<file path="config.mk">
export PLATFORM = ihp-sg13g2
export DESIGN_NAME = instruction_fetch_unit
export DESIGN_NICKNAME = d
export VERILOG_FILES = /design/src/rtl/instruction_fetch_unit.sv
export SDC_FILE = /design/constraint.sdc
export NUM_CORES = 1
export LEC_CHECK = 0
export BUFFER_PORTS_ARGS = -buffer_cell sg13g2_buf_4
export CAP_MARGIN = 15
export CORE_ASPECT_RATIO = 2
export CORE_MARGIN = 25
export CORE_UTILIZATION = 55
export DETAILED_ROUTE_END_ITERATION = 10
export PLACE_DENSITY_LB_ADDON = 0.1
export SLEW_MARGIN = 20
export SYNTH_ARGS = -nofsm -noshare
export SYNTH_HDL_FRONTEND = slang
export SYNTH_SLANG_ARGS = --single-unit
</file>
<file path="constraint.sdc">
create_clock -name clk -period 2.3 [get_ports clk]
set_input_delay 0.115 -clock clk [delete_from_list [all_inputs] [get_ports clk]]
set_output_delay 0.115 -clock clk [all_outputs]
set_load 0.02 [all_outputs]
</file>
<file path="src/rtl/instruction_fetch_unit.sv">
// Fetch stage: owns the PC, reads the instruction memory combinationally and
// loads the IF/ID pipeline register, with stall, redirect, halt and fault handling.
module instruction_fetch_unit #(
  parameter logic [31:0] RESET_PC   = 32'h0040_0000,
  parameter logic [31:0] IMEM_BASE  = 32'h0040_0000,
  parameter logic [31:0] IMEM_LIMIT = 32'h0040_0404,
  parameter logic [31:0] NOP_INSTR  = 32'h0000_0000
) (
  input  logic        clk,
  input  logic        rst_b,
  input  logic        stall,
  input  logic        redirect_valid,
  input  logic [31:0] redirect_pc,
  input  logic        halt_req,
  input  logic [31:0] imem_instr,
  output logic [31:0] curr_pc,
  output logic [31:0] ifid_instr,
  output logic [31:0] ifid_pc,
  output logic [31:0] ifid_pc_plus4,
  output logic        ifid_valid,
  output logic        fetch_fault,
  output logic [31:0] fetch_count
);

  localparam int unsigned XLEN = 32;

  typedef enum logic [1:0] {
    RUN    = 2'd0,
    HALTED = 2'd1,
    FAULT  = 2'd2
  } state_t;

  state_t            state_q, state_d;
  logic [XLEN-1:0]   pc_d, instr_d, ifid_pc_d, ifid_pc_plus4_d, count_d;
  logic              valid_d, fault_d;
  logic              illegal;

  // Fetch address legality: word aligned and inside the instruction memory window.
  assign illegal = (curr_pc[1:0] != 2'b00) || (curr_pc < IMEM_BASE) || (curr_pc >= IMEM_LIMIT);

  // Next-state and next-register values; priority redirect > illegal > halt > stall > fetch.
  always_comb begin
    state_d         = state_q;
    pc_d            = curr_pc;
    instr_d         = ifid_instr;
    ifid_pc_d       = ifid_pc;
    ifid_pc_plus4_d = ifid_pc_plus4;
    valid_d         = ifid_valid;
    fault_d         = fetch_fault;
    count_d         = fetch_count;
    case (state_q)
      RUN: begin
        if (redirect_valid) begin
          pc_d    = redirect_pc;
          valid_d = 1'b0;
          instr_d = NOP_INSTR;
        end else if (illegal) begin
          state_d = FAULT;
          fault_d = 1'b1;
          valid_d = 1'b0;
        end else if (halt_req) begin
          state_d = HALTED;
          valid_d = 1'b0;
        end else if (!stall) begin
          instr_d         = imem_instr;
          ifid_pc_d       = curr_pc;
          ifid_pc_plus4_d = curr_pc + XLEN'(4);
          valid_d         = 1'b1;
          pc_d            = curr_pc + XLEN'(4);
          count_d         = (fetch_count == '1) ? fetch_count : fetch_count + XLEN'(1);
        end
      end
      HALTED: begin
        valid_d = 1'b0;
        if (redirect_valid) begin
          state_d = RUN;
          pc_d    = redirect_pc;
        end
      end
      FAULT: begin
        fault_d = 1'b1;
      end
      default: begin
        // Unused encoding: park in the terminal fault state.
        state_d = FAULT;
        fault_d = 1'b1;
        valid_d = 1'b0;
      end
    endcase
  end

  // State and output registers with asynchronous reset.
  always_ff @(posedge clk or negedge rst_b) begin
    if (!rst_b) begin
      state_q       <= RUN;
      curr_pc       <= RESET_PC;
      ifid_instr    <= NOP_INSTR;
      ifid_pc       <= '0;
      ifid_pc_plus4 <= '0;
      ifid_valid    <= 1'b0;
      fetch_fault   <= 1'b0;
      fetch_count   <= '0;
    end else begin
      state_q       <= state_d;
      curr_pc       <= pc_d;
      ifid_instr    <= instr_d;
      ifid_pc       <= ifid_pc_d;
      ifid_pc_plus4 <= ifid_pc_plus4_d;
      ifid_valid    <= valid_d;
      fetch_fault   <= fault_d;
      fetch_count   <= count_d;
    end
  end

endmodule

</file>
<file path="ihp-sg13g2_excerpts/config.mk">
# From ihp-sg13g2/config.mk (excerpt)
# The design's config.mk overrides what is set with ?=.
export DONT_USE_CELLS += \
sg13g2_lgcp_1 \
sg13g2_sighold \
sg13g2_slgcp_1 \
sg13g2_dfrbp_2
export IO_PLACER_V ?= Metal2
export IO_PLACER_H ?= Metal3
export MIN_ROUTING_LAYER    ?= Metal2
export MAX_ROUTING_LAYER    ?= Metal5
</file>
<file path="ihp-sg13g2_excerpts/tech.lef">
# From ihp-sg13g2/lef/sg13g2_tech.lef (excerpt)
LAYER Metal2
  TYPE ROUTING ;
  DIRECTION VERTICAL ;
  PITCH 0.48 ;
  WIDTH 0.20 ;
END Metal2
LAYER Metal3
  TYPE ROUTING ;
  DIRECTION HORIZONTAL ;
  PITCH 0.42 ;
  WIDTH 0.20 ;
END Metal3
LAYER Metal4
  TYPE ROUTING ;
  DIRECTION VERTICAL ;
  PITCH 0.48 ;
  WIDTH 0.20 ;
END Metal4
LAYER Metal5
  TYPE ROUTING ;
  DIRECTION HORIZONTAL ;
  PITCH 0.42 ;
  WIDTH 0.20 ;
END Metal5
# From ihp-sg13g2/lef/sg13g2_stdcell.lef (excerpt)
SITE CoreSite
  CLASS CORE ;
  SIZE 0.48 BY 3.78 ;
END CoreSite
</file>
<file path="ihp-sg13g2_excerpts/setRC.tcl">
# From ihp-sg13g2/setRC.tcl (excerpt)
# kohm/um and pF/um, for estimates until the routed wires are extracted.
set_layer_rc -layer Metal2 -resistance 2.53519E-03 -capacitance 1.69121E-04
set_layer_rc -layer Metal3 -resistance 1.54329E-03 -capacitance 1.82832E-04
set_layer_rc -layer Metal4 -resistance 6.31424E-04 -capacitance 1.66454E-04
set_layer_rc -layer Metal5 -resistance 6.84051E-04 -capacitance 8.57431E-05
set_wire_rc -signal -resistance 2.07259E-03 -capacitance 1.73072E-04
set_wire_rc -clock -resistance 2.48603E-03 -capacitance 1.44812E-04
</file>
<file path="ihp-sg13g2_excerpts/cells.lib">
/* An excerpt, not the whole library; the values are those that the flow read. It holds, for a
   selection of cell families, the type with the most instances after synthesis of run 1. It also
   covers part of the worst setup path after layout of run 1. Delay tables are given for some arcs
   of that path, cut to the rows and columns near its slews and loads. Of an arc's conditions, only
   those that set its delay on the path are kept. Everything else is left out. */
/* ihp-sg13g2/lib/sg13g2_stdcell_typ_1p20V_25C.lib */
library (sg13g2_stdcell_typ_1p20V_25C) {
  delay_model : table_lookup;
  capacitive_load_unit (1,pf);
  leakage_power_unit : "1pW";
  time_unit : "1ns";
  voltage_unit : "1V";
  nom_temperature : 25;
  nom_voltage : 1.2;
  operating_conditions (sg13g2_stdcell_typ_1p20V_25C) {
    process : 1;
    temperature : 25;
    voltage : 1.2;
  }
  lu_table_template (TIMING_DELAY_7x7ds1) {
    variable_1 : input_net_transition;
    variable_2 : total_output_net_capacitance;
  }
  cell (sg13g2_buf_1) {
    area : 7.2576;
    pin (X) {
      direction : "output";
      function : "A";
      timing () {
        related_pin : "A";
        timing_sense : positive_unate;
        timing_type : combinational;
        cell_rise (TIMING_DELAY_7x7ds1) {
          index_1 ("0.0186, 0.0966, 0.174");
          index_2 ("0.039, 0.0648, 0.108");
          values ( \
            "0.158891, 0.230819, 0.350969", \
            "0.192875, 0.26469, 0.385024", \
            "0.214343, 0.286279, 0.406452" \
          );
        }
      }
    }
    pin (A) {
      direction : "input";
      capacitance : 0.00226339;
      rise_capacitance : 0.00229273;
      fall_capacitance : 0.00223405;
    }
  }
  cell (sg13g2_dfrbpq_1) {
    area : 48.9888;
    cell_leakage_power : 510.516;
    pin (Q) {
      direction : "output";
      function : "IQ";
      timing () {
        related_pin : "CLK";
        timing_sense : non_unate;
        timing_type : rising_edge;
        cell_fall (TIMING_DELAY_7x7ds1) {
          index_1 ("0.0186, 0.0966");
          index_2 ("0.001, 0.0234, 0.039");
          values ( \
            "0.154285, 0.209118, 0.243731", \
            "0.191894, 0.246853, 0.281603" \
          );
        }
      }
    }
    pin (CLK) {
      direction : "input";
      capacitance : 0.00276968;
      rise_capacitance : 0.00296935;
      fall_capacitance : 0.00253673;
    }
    pin (D) {
      direction : "input";
      capacitance : 0.00141962;
      rise_capacitance : 0.00140953;
      fall_capacitance : 0.00142972;
    }
    pin (RESET_B) {
      direction : "input";
      capacitance : 0.00508666;
      rise_capacitance : 0.00509659;
      fall_capacitance : 0.00507838;
    }
    ff (IQ,IQN) {
      clear : "RESET_B'";
      clocked_on : "CLK";
      next_state : "D";
    }
  }
  cell (sg13g2_mux2_1) {
    area : 18.144;
    cell_leakage_power : 246.339;
    pin (X) {
      direction : "output";
      function : "(!S*A0)+(S*A1)";
      timing () {
        related_pin : "S";
        timing_sense : negative_unate;
        timing_type : combinational;
        when : "(A0 * !A1)";
        cell_fall (TIMING_DELAY_7x7ds1) {
          index_1 ("0.174, 0.3294, 0.6408");
          index_2 ("0.001, 0.0234, 0.039");
          values ( \
            "0.193266, 0.259153, 0.295551", \
            "0.223782, 0.289763, 0.326061", \
            "0.268417, 0.334422, 0.370815" \
          );
        }
      }
    }
    pin (A0) {
      direction : "input";
      capacitance : 0.00278055;
      rise_capacitance : 0.00282301;
      fall_capacitance : 0.00273808;
    }
    pin (A1) {
      direction : "input";
      capacitance : 0.00288461;
      rise_capacitance : 0.0029269;
      fall_capacitance : 0.00284232;
    }
    pin (S) {
      direction : "input";
      capacitance : 0.00505031;
      rise_capacitance : 0.00509659;
      fall_capacitance : 0.00500403;
    }
  }
  cell (sg13g2_nand4_1) {
    area : 10.8864;
    pin (Y) {
      direction : "output";
      function : "!(A*B*C*D)";
      timing () {
        related_pin : "B";
        timing_sense : negative_unate;
        timing_type : combinational;
        cell_fall (TIMING_DELAY_7x7ds1) {
          index_1 ("0.174, 0.3294");
          index_2 ("0.0234, 0.039");
          values ( \
            "0.311595, 0.435433", \
            "0.366828, 0.495835" \
          );
        }
      }
    }
    pin (A) {
      direction : "input";
      capacitance : 0.00287103;
      rise_capacitance : 0.00290247;
      fall_capacitance : 0.00283958;
    }
    pin (B) {
      direction : "input";
      capacitance : 0.00301034;
      rise_capacitance : 0.00310698;
      fall_capacitance : 0.00291369;
    }
    pin (C) {
      direction : "input";
      capacitance : 0.00302907;
      rise_capacitance : 0.00313842;
      fall_capacitance : 0.00291972;
    }
    pin (D) {
      direction : "input";
      capacitance : 0.00299934;
      rise_capacitance : 0.00312127;
      fall_capacitance : 0.00287742;
    }
  }
  cell (sg13g2_nor2b_1) {
    area : 9.072;
    cell_leakage_power : 130.258;
    pin (Y) {
      direction : "output";
      function : "!(A+!B_N)";
    }
    pin (A) {
      direction : "input";
      capacitance : 0.00292348;
      rise_capacitance : 0.00299738;
      fall_capacitance : 0.00284958;
    }
    pin (B_N) {
      direction : "input";
      capacitance : 0.00226593;
      rise_capacitance : 0.00229613;
      fall_capacitance : 0.00223574;
    }
  }
  cell (sg13g2_nor4_1) {
    area : 10.8864;
    pin (Y) {
      direction : "output";
      function : "!(A+B+C+D)";
      timing () {
        related_pin : "A";
        timing_sense : negative_unate;
        timing_type : combinational;
        cell_rise (TIMING_DELAY_7x7ds1) {
          index_1 ("0.0186, 0.0966, 0.174, 0.3294, 0.6408");
          index_2 ("0.001, 0.0234");
          values ( \
            "0.11587, 0.382602", \
            "0.141161, 0.408673", \
            "0.158012, 0.427982", \
            "0.18102, 0.462158", \
            "0.208862, 0.519243" \
          );
        }
      }
    }
    pin (A) {
      direction : "input";
      capacitance : 0.00298675;
      rise_capacitance : 0.0029524;
      fall_capacitance : 0.00302109;
    }
    pin (B) {
      direction : "input";
      capacitance : 0.003003;
      rise_capacitance : 0.00299387;
      fall_capacitance : 0.00301212;
    }
    pin (C) {
      direction : "input";
      capacitance : 0.00297233;
      rise_capacitance : 0.00298617;
      fall_capacitance : 0.00295848;
    }
    pin (D) {
      direction : "input";
      capacitance : 0.00283259;
      rise_capacitance : 0.00292446;
      fall_capacitance : 0.00274073;
    }
  }
  cell (sg13g2_or2_1) {
    area : 9.072;
    pin (X) {
      direction : "output";
      function : "(A+B)";
      timing () {
        related_pin : "A";
        timing_sense : positive_unate;
        timing_type : combinational;
        cell_rise (TIMING_DELAY_7x7ds1) {
          index_1 ("0.0966, 0.174, 0.3294, 0.6408");
          index_2 ("0.0234, 0.039");
          values ( \
            "0.160028, 0.203514", \
            "0.184864, 0.228309", \
            "0.221451, 0.264793", \
            "0.275622, 0.318411" \
          );
        }
      }
    }
    pin (A) {
      direction : "input";
      capacitance : 0.00246875;
      rise_capacitance : 0.0024593;
      fall_capacitance : 0.00247819;
    }
    pin (B) {
      direction : "input";
      capacitance : 0.00229712;
      rise_capacitance : 0.00234896;
      fall_capacitance : 0.00224527;
    }
  }
}
</file>
## The excerpt's cells in the synthesized netlist of run 1

Cells by type:

| cell | number | area (µm²) |
|---|---|---|
| dfrbpq_1 | 162 | 7,936.2 |
| nor2b_1 | 77 | 698.5 |
| mux2_1 | 56 | 1,016.1 |
| nand4_1 | 29 | 315.7 |
| buf_1 | 26 | 188.7 |
| nor4_1 | 9 | 98.0 |
| or2_1 | 8 | 72.6 |
| types not in the excerpt (22) | 261 | 2,565.2 |
| all cells | 628 | 12,891.0 |

## Cell delays on the worst setup path of the routed design of run 1

Loads are pin plus wire capacitance. Wire resistance can move a delay away from a plain table lookup.

- Path kind: flip-flop to flip-flop
- Launch clock arrival: 0.3691 ns

Arcs:

| cell | arc | transitions | wire delay to the input (ns) | input slew (ns) | fanout | load capacitance (pF) | cell delay (ns) | arrival at the output (ns) |
|---|---|---|---|---|---|---|---|---|
| dfrbpq_1 | CLK->Q | rise->fall | 0.0000 | 0.0264 | 5 | 0.0233 | 0.2124 | 0.5814 |
| nor4_1 | A->Y | fall->rise | 0.0003 | 0.0775 | 1 | 0.0101 | 0.2432 | 0.8250 |
| nand4_1 | B->Y | rise->fall | 0.0002 | 0.2212 | 4 | 0.0292 | 0.3748 | 1.1999 |
| nor4_1 | A->Y | fall->rise | 0.0007 | 0.3521 | 3 | 0.0133 | 0.3388 | 1.5394 |
| or2_1 | A->X | rise->rise | 0.0001 | 0.2933 | 6 | 0.0279 | 0.2251 | 1.7646 |
| buf_1 | A->X | rise->rise | 0.0002 | 0.1206 | 8 | 0.0572 | 0.2498 | 2.0147 |
| mux2_1 | S->X | rise->fall | 0.0007 | 0.2373 | 1 | 0.0075 | 0.2247 | 2.2401 |

- Data arrival time: 2.2402 ns
- Required time: 2.5478 ns
- Slack: 0.3076 ns

==> flow_summary.toml, run 1 <==
[timing]
hold_ws_ns = 0.0206
slew_viol_final = 0
layout_setup_ws_ns = 0.308
fin_worst_skew_ns = 0.0159
worst_pin_slew_ns = 0.473
period_share_pct = 86.6
max_freq_ghz = 0.502
fin_crit_ns = 1.99
finalHoldViolations = 0
max_slew_margin_pct = 81.2
setup_viol = 0
setup_tns_ns = 0
drv_fanout = 1
rsz0062_at_grt = "false"

[yosys]
synth_top_area_share_pct = 61.6
synth.top_cells.by_area = "dfrbpq_1, mux2_1, nor2b_1, xnor2_1, nand4_1"
yosysWarnings = 1
synth.largest_area_cell = "dfrbpq_1"
netlist-cell-type-count = 29
syn-num-nets = 697
syn_avg_cell_area_sq_um = 20.5
syn_inst = 628
ys_seq_area_share_pct = 61.6
synth-seq-cells = 162
syn-cell-area_sq_um = 12900

[power]
vdd_drop_max_uv = 5460
leakagePower_nw = 455
powerDensity_nw_per_um2 = 397

[routing]
dr.pass1.iters = 5
wl_metal2_mm = 17.2
wire_per_inst_um = 33.5
wl_metal3_mm = 15.0
viasPerCell = 6.13
drcViolationCount = 0
wirelength_mm = 33.4
drt_iter0_markers = 441
wl_metal4_mm = 1.08
drtAntennaViolNets = 0
vias = 6108

[min_path]
hp-class = "input pin to flip-flop"
worstHoldEndpoint = "curr_pc[7]$_DFFE_PN0P_"
holdCritStartpoint = "redirect_pc[7]"
hold_path_depth = 4

[die]
start_util_pct = 56.6
dieArea_sq_um = 42200
die_y_um = 267
fp.dieW_um = 158
n_tap_cell = 0
core_area_sq_um = 22800
ios = 231
rows = 56

[worst_setup_path]
crit_fanout = 8
required_ns = 2.55
rrSetupSlack_ns = 0.31
ff2ff_path_depth = 6
crit_type = "flip-flop to flip-flop"
arrival_ns = 2.24
r2r-end = "curr_pc[15]$_DFFE_PN0P_"
start_kind = "flip-flop"
timing.rr.start = "curr_pc[27]$_DFFE_PN0P_"
cp-end-kind = "flip-flop"

[placement]
portBuffers = 230
dp_hpwl_mm = 24.4
place_ws_ns = 0.372
gp_congestion = 0.583

[clock_tree]
clk-insertion-delay-late_ns = 0.37
cts_setup_buffers = 0
cts-resized-gates = 0
clock-root-buffer = "buf_8"
numCtsBuffers = 49
cts_tree = "built"
htree_levels = 5
cts_buffer_depth = 3
clk_pin_slew_ns = 0.03
cts_sinks = 162

[global_routing]
antenna_found_initial = 0
grt_util_all_layers_pct = 10.3
grt_pass1_wl_mm = 48.0
grt_pass1_vias = 6173
grt-ovfl-total = 0
grt_max_degree = 17

[cells_and_area]
syn2layout_area_growth_pct = 46.6
drive_above_1_share_pct = 29.0
fill_cells = 698
final_common_cell = "buf_4"
n_antenna_cell = 0
nets = 1066
final_cell_mix = "buf_4, dfrbpq_1, nor2b_1"

[status]
outcome = "complete, but fails checks"
violations = "max-fanout violations"

[job]
drv_cap = 0
final cells by class:
type | count | area [sq um] | share of cell area, %
repair buffers | 363 | 4900 | 25.9
flip-flops and latches | 162 | 7940 | 42.0
clock buffers | 49 | 1500 | 7.96
clock inverters | 2 | 10.9 | 0.0576
multi-input cells | 404 | 4460 | 23.6
inverters | 17 | 92.5 | 0.489
state kept, by name, summed over array words and instances (netlist names):
signal / flops
ifid_pc_plus4: 30
ifid_instr: 32
ifid_valid: 1
state_q: 2
fetch_count: 32
ifid_pc: 32
fetch_fault: 1
curr_pc: 32
worst max-delay path: stages, from the launching register on:
cell      delay (ns)
dfrbpq_1        0.21
nor4_1          0.24
nand4_1         0.37
nor4_1          0.34
or2_1           0.23
buf_1           0.25
mux2_1          0.22
logic make-up after synthesis:
family                    synth area share, %
xor gates and xnor gates                 3.94
buffers and inverters                    3.84
DFF                                      61.6
and+or+nand+nor                          18.2
muxes                                    7.88
AOI/OAI and AO/OA                        4.60
per-layer routing:
| metal | track usage (%) | vias to the layer above | share of wire, % |
|---|---|---|---|
| Metal1 | - | 3004 | - |
| Metal4 | 0.157 | 3 | 3.2 |
| Metal3 | 16.2 | 199 | 45 |
| Metal2 | 25.6 | 2902 | 52 |
| Metal5 | 0 | - | 0.063 |
synthesized netlist by cell type (all sizes together):
| master | instances |
|---|---|
| nor4 | 13 |
| inv | 17 |
| nand4 | 29 |
| and3 | 1 |
| buf | 45 |
| a21o | 2 |
| a21oi | 22 |
| or3 | 3 |
| or4 | 1 |
| or2 | 8 |
| nand3 | 23 |
| nand2 | 19 |
| mux2 | 56 |
| o21ai | 27 |
| and2 | 21 |
| xnor2 | 35 |
| a22oi | 9 |
| nor2 | 33 |
| nor2b | 77 |
| dfrbpq | 162 |
| nor3 | 6 |
| and4 | 2 |
| nand2b | 16 |
| a221oi | 1 |
report_power, final:
| part | internal (W) | total [W] | switching [W] |
|---|---|---|---|
| registers | 0.00392 | 0.00399 | 0.0000728 |
| logic | 0.000297 | 0.000531 | 0.000234 |
| clock network | 0.00206 | 0.00299 | 0.000924 |
worst max-delay path by stage:
stage                       startpoint                       to  slack, ns
5_1_grt        curr_pc[27]$_DFFE_PN0P_  curr_pc[15]$_DFFE_PN0P_       0.15
4_1_cts        curr_pc[27]$_DFFE_PN0P_  curr_pc[18]$_DFFE_PN0P_       0.36
2_1_floorplan  curr_pc[27]$_DFFE_PN0P_  curr_pc[18]$_DFFE_PN0P_       0.87
3_5_place_dp   curr_pc[27]$_DFFE_PN0P_  curr_pc[19]$_DFFE_PN0P_       0.37
6_report       curr_pc[27]$_DFFE_PN0P_  curr_pc[15]$_DFFE_PN0P_       0.31
3_3_place_gp   curr_pc[27]$_DFFE_PN0P_  curr_pc[14]$_DFFE_PN0P_       0.42
what timing repair did:
item                                    in CTS  in global routing
hold buffers                                50                 15
endpoints found under the hold margin       51                 17
endpoints found under the setup margin       0                  0
through the flow:
step / instance area, sq um / power [W] / cells / util [%]
2_1_floorplan: 12900 / 0.00418 / 628 / -
3_3_place_gp: 16300 / 0.00446 / 881 / 71.7
3_5_place_dp: 16300 / 0.00447 / 881 / 71.7
4_1_cts: 18700 / 0.00750 / 982 / 82.0
5_1_grt: 18900 / 0.00769 / 997 / 83.1
6_report: 18900 / 0.00751 / 997 / 83.1
No activity file was read; power rests on OpenSTA's default activity.
==> run 2: changes to the inputs <==
CORE_ASPECT_RATIO = unset   (was 2)
==> flow_summary.toml, run 2 (synthesized netlist as in run 1, its figures left out) <==
[status]
outcome = "complete, but fails checks"
violations = "max-fanout violations"

[clock_tree]
cts_sinks = 162
numCtsBuffers = 49
cts_tree = "built"
htree_levels = 5
clk_pin_slew_ns = 0.03
clk-insertion-delay-late_ns = 0.37
clock-root-buffer = "buf_8"
cts-resized-gates = 0
cts_buffer_depth = 3

[min_path]
hp-class = "input pin to flip-flop"
holdCritStartpoint = "redirect_pc[19]"

[global_routing]
grt_max_degree = 17
grt_pass1_wl_mm = 46.6
grt-ovfl-total = 0
grt_pass1_vias = 6204
grt_util_all_layers_pct = 9.99
antenna_found_initial = 0

[power]
power_w = 0.00746
leakagePower_nw = 469
powerDensity_nw_per_um2 = 400
vdd_drop_max_uv = 3100

[worst_setup_path]
crit_fanout = 8
cpPeakStageDelay_ns = 0.35
ff2ff_path_depth = 7
crit_type = "flip-flop to flip-flop"
cp-endpoint = "ifid_instr[26]$_DFFE_PN0P_"
worstPathCellList = "nor4_1 > nand4_1 > nor4_1 > a21oi_2 > buf_2 > buf_1 > mux2_1"
crit_path_start = "curr_pc[27]$_DFFE_PN0P_"
crit_top_cell = "nor4_1"
start_kind = "flip-flop"
required_ns = 2.55
r2r-end = "ifid_instr[26]$_DFFE_PN0P_"
arrival_ns = 2.17
crit_slowest_cell = "nor4_1"
cp-end-kind = "flip-flop"
timing.rr.start = "curr_pc[27]$_DFFE_PN0P_"
rrSetupSlack_ns = 0.37

[die]
ios = 231
die_y_um = 203
core_area_sq_um = 23100
fp.dieW_um = 203
dieArea_sq_um = 41200
n_tap_cell = 0
start_util_pct = 55.9
rows = 40

[routing]
viasPerCell = 5.91
wirelength_mm = 31.1
dr.pass1.iters = 4
drcViolationCount = 0
drt_iter0_markers = 309
vias = 5814
wire_per_inst_um = 31.6
drtAntennaViolNets = 0

[cells_and_area]
syn2layout_area_growth_pct = 44.9
final_common_cell = "buf_4"
final_cell_mix = "buf_4, dfrbpq_1, nor2b_1"
drive_above_1_share_pct = 29.2
nets = 1053
n_antenna_cell = 0

[timing]
drv_fanout = 1
max_freq_ghz = 0.519
setup_viol = 0
slew_viol_final = 0
rsz0062_at_grt = "false"
fin_worst_skew_ns = 0.00676
worst_pin_slew_ns = 0.431
hold_ws_ns = 0.0131
setup_tns_ns = 0
fin_crit_ns = 1.93
period_share_pct = 83.7
finalHoldViolations = 0
max_slew_margin_pct = 82.8

[placement]
dp_hpwl_mm = 23.6
gp_congestion = 0.608
portBuffers = 230

[job]
drv_cap = 0
-- run 2: cell types whose count changed in the layout (fill, tap and decap cells not counted), sizes merged --
cell and delta:
dlygate4sd3 -15, buf +2
-- run 2: final cells by class --
type / count / area (sq um)
sequential: 162 / 7940
clock inverter: 2 / 10.9
timing repair buffer: 350 / 4670
multi-input combinational: 404 / 4460
clock buffer: 49 / 1500
fill: 818 / 4400
inverter: 17 / 92.5
-- run 2: metal layers --
metal	GRT usage, %	wire, um	share of wire [%]	up-vias
Metal4	0.180	999	3.2	0
Metal3	16.0	13900	45	132
Metal1	-	-	-	2981
Metal2	24.7	16200	52	2701
Metal5	0	0	0	-
-- run 2: timing repair --
action	in CTS	in global routing
endpoints found under the hold margin	36	11
setup endpoints to repair	0	0
setup buffers	0	0
hold buffers	39	11
-- run 2: worst min-delay path by stage --
stage / to / slack [ns] / cells after the start
final: curr_pc[19]$_DFFE_PN0P_ / 0.01 / 3
after CTS: ifid_instr[26]$_DFFE_PN0P_ / 0.00003 / 3
after global routing: ifid_instr[12]$_DFFE_PN0P_ / 0.0005 / 3
after global placement: ifid_pc[18]$_DFFE_PN0P_ / 0.27 / 1
after detailed placement: ifid_pc[11]$_DFFE_PN0P_ / 0.27 / 1
after floorplan: curr_pc[0]$_DFFE_PN0P_ / 0.21 / 0
-- run 2: report_power, final --
part           total [W]  switching [W]  internal [W]
registers        0.00399      0.0000699       0.00392
logic           0.000508       0.000225      0.000283
clock network    0.00296       0.000901       0.00206
-- run 2: worst max-delay path, delay by kind of cell (launching register included) --
kind / cells / cell delay (ns)
flip-flops: 1 / 0.21
AO/OA/AOI/OAI: 1 / 0.21
multiplexers: 1 / 0.17
AND/OR/NAND/NOR: 3 / 0.90
buffers and inverters: 2 / 0.32
-- run 2: through the flow --
| step | area (sq um) | utilization, % | setup slack (ns) | cells |
|---|---|---|---|---|
| 2_1_floorplan | 12900 | - | 0.867 | 628 |
| 3_3_place_gp | 16300 | 70.8 | 0.475 | 883 |
| 3_5_place_dp | 16300 | 70.8 | 0.370 | 883 |
| 4_1_cts | 18500 | 80.1 | 0.366 | 973 |
| 5_1_grt | 18700 | 80.9 | 0.159 | 984 |
| 6_report | 18700 | 80.9 | 0.374 | 984 |
==> run 3: changes to the inputs <==
CORE_UTILIZATION = 47   (was 55)
clock period = 1.57 ns   (was 2.3 ns; I/O delays follow)
==> flow_summary.toml, run 3 (synthesized netlist as in run 1, its figures left out) <==
[global_routing]
grt_pass1_vias = 6341
grt-ovfl-total = 0
antenna_found_initial = 0
grt_util_all_layers_pct = 9.11
grt_pass1_wl_mm = 47.3
grt_max_degree = 17

[status]
violations = "max-fanout violations"
outcome = "complete, but fails checks"

[power]
leakagePower_nw = 665
vdd_drop_max_uv = 8840
powerDensity_nw_per_um2 = 563
power_w = 0.0110

[job]
drv_cap = 0

[cells_and_area]
syn2layout_area_growth_pct = 51.6
multiInputGateArea_sq_um = 4510
final_cell_mix = "buf_4, dfrbpq_1, buf_1"
seq_area_sq_um = 7940
design_area_sq_um = 19500
fill_cells = 1085
final_common_cell = "buf_4"
n_antenna_cell = 0
nets = 1119
drive_above_1_share_pct = 30.9
fin_cells = 1050

[routing]
drt_iter0_markers = 344
dr.pass1.iters = 4
wire_per_inst_um = 30.0
wirelength_mm = 31.5
drcViolationCount = 0
viasPerCell = 5.63
vias = 5914
drtAntennaViolNets = 0

[worst_setup_path]
crit_type = "flip-flop to flip-flop"
crit_slowest_cell = "dfrbpq_1"
cp_num_buf_inv = 5
critPathTopFamily = "simple AND/OR/NAND/NOR gates"
start_kind = "flip-flop"
worstPathCellList = "nor4_2 > nand4_1 > buf_2 > buf_2 > nor4_2 > buf_8 > buf_8 > buf_2 > nand3_1 > xnor2_1"
cpPeakStageDelay_ns = 0.19
required_ns = 1.82
cp-end-kind = "flip-flop"
crit_top_cell = "buf_2"
crit_fanout = 8
arrival_ns = 1.73

[timing]
rsz0062_at_grt = "true"
hold_ws_ns = 0.0209
setup_viol = 0
slew_viol_final = 0
period_share_pct = 94.1
max_slew_margin_pct = 89.2
drv_fanout = 1
worst_pin_slew_ns = 0.272
max_freq_ghz = 0.677
fin_crit_ns = 1.48
fin_worst_skew_ns = 0.00645
setup_tns_ns = 0
finalHoldViolations = 0

[clock_tree]
clk-insertion-delay-late_ns = 0.37
clk_pin_slew_ns = 0.03
cts_buffer_depth = 3
htree_levels = 5
cts_tree = "built"
numCtsBuffers = 49
cts_sinks = 162
clock-root-buffer = "buf_8"

[placement]
place_inst = 931
gp_congestion = 0.577
place_area_sq_um = 16800
portBuffers = 230
dp_hpwl_mm = 24.2

[die]
die_y_um = 216
rows = 43
dieArea_sq_um = 46500
ios = 231
n_tap_cell = 0
start_util_pct = 48.0
core_area_sq_um = 26800
fp.dieW_um = 216

[min_path]
hp-class = "input pin to flip-flop"
## run 3: cell types whose count changed in the layout (fill, tap and decap cells not counted)
cell	before	now
buf_1	68	88
buf_2	1	19
buf_4	231	235
buf_8	33	41
dfrbpq_1	162	161
dfrbpq_2	0	1
dlygate4sd3_1	50	66
nor3_1	6	5
nor3_2	0	1
nor4_1	9	5
nor4_2	4	8
or2_1	8	7
or2_2	0	1
## run 3: repair_timing
item	4_1_cts	5_1_grt
pin swaps	1	5
setup buffers	1	1
endpoints found under the setup margin	72	139
hold buffers	66	0
gates cloned	0	0
endpoints found under the hold margin	66	0
gates resized for setup	4	19
## run 3: layer usage
layer	wire, um	global-route usage, %	vias up	share of wire, %
Metal4	526	0	0	1.7
Metal2	16700	22.9	2698	53
Metal5	0	0	-	0
Metal3	14300	14.5	98	45
Metal1	-	-	3118	-
## run 3: final cells by class
class | count | share of cell area (%)
Timing Repair Buffer | 416 | 28.1
Sequential cell | 162 | 40.6
Multi-Input combinational cell | 404 | 23.1
Clock buffer | 49 | 7.70
Clock inverter | 2 | 0.0557
Inverter | 17 | 0.473
## run 3: where the power goes
group / internal, W / switching [W] / total [W]
clock: 0.00302 / 0.00132 / 0.00434
combinational: 0.000460 / 0.000381 / 0.000842
sequential: 0.00575 / 0.0000713 / 0.00582
## run 3: worst reg2reg max path: stages (launching register included)
cell and delay, ns:
dfrbpq_1 0.19, nor4_2 0.17, nand4_1 0.14, buf_2 0.13, buf_2 0.10, nor4_2 0.12
buf_8 0.13, buf_8 0.08, buf_2 0.08, nand3_1 0.11, xnor2_1 0.11
## run 3: final timing paths
| check | from | endpoint | slack, ns | cells past startpoint |
|---|---|---|---|---|
| max in group asynchronous | rst_b | ifid_pc[20]$_DFFE_PN0P_ | 1.11 | 4 |
| min | redirect_valid | state_q[0]$_DFFE_PN0P_ | 0.02 | 3 |
| max reg2reg | curr_pc[22]$_DFFE_PN1P_ | fetch_count[1]$_DFFE_PN0P_ | 0.09 | 10 |
| min reg2reg | ifid_pc[12]$_DFFE_PN0P_ | ifid_pc[12]$_DFFE_PN0P_ | 0.27 | 1 |
| min in group asynchronous | rst_b | fetch_count[29]$_DFFE_PN0P_ | 0.05 | 2 |
| max | curr_pc[22]$_DFFE_PN1P_ | fetch_count[1]$_DFFE_PN0P_ | 0.09 | 10 |
## run 3: stage by stage
stage / setup slack (ns) / util, %
floorplan: 0.137 / -
global placement: 0.0173 / 62.6
detailed placement: -0.115 / 62.7
CTS: 0.0123 / 72.5
global route: -0.0247 / 72.8
finish: 0.0925 / 72.8
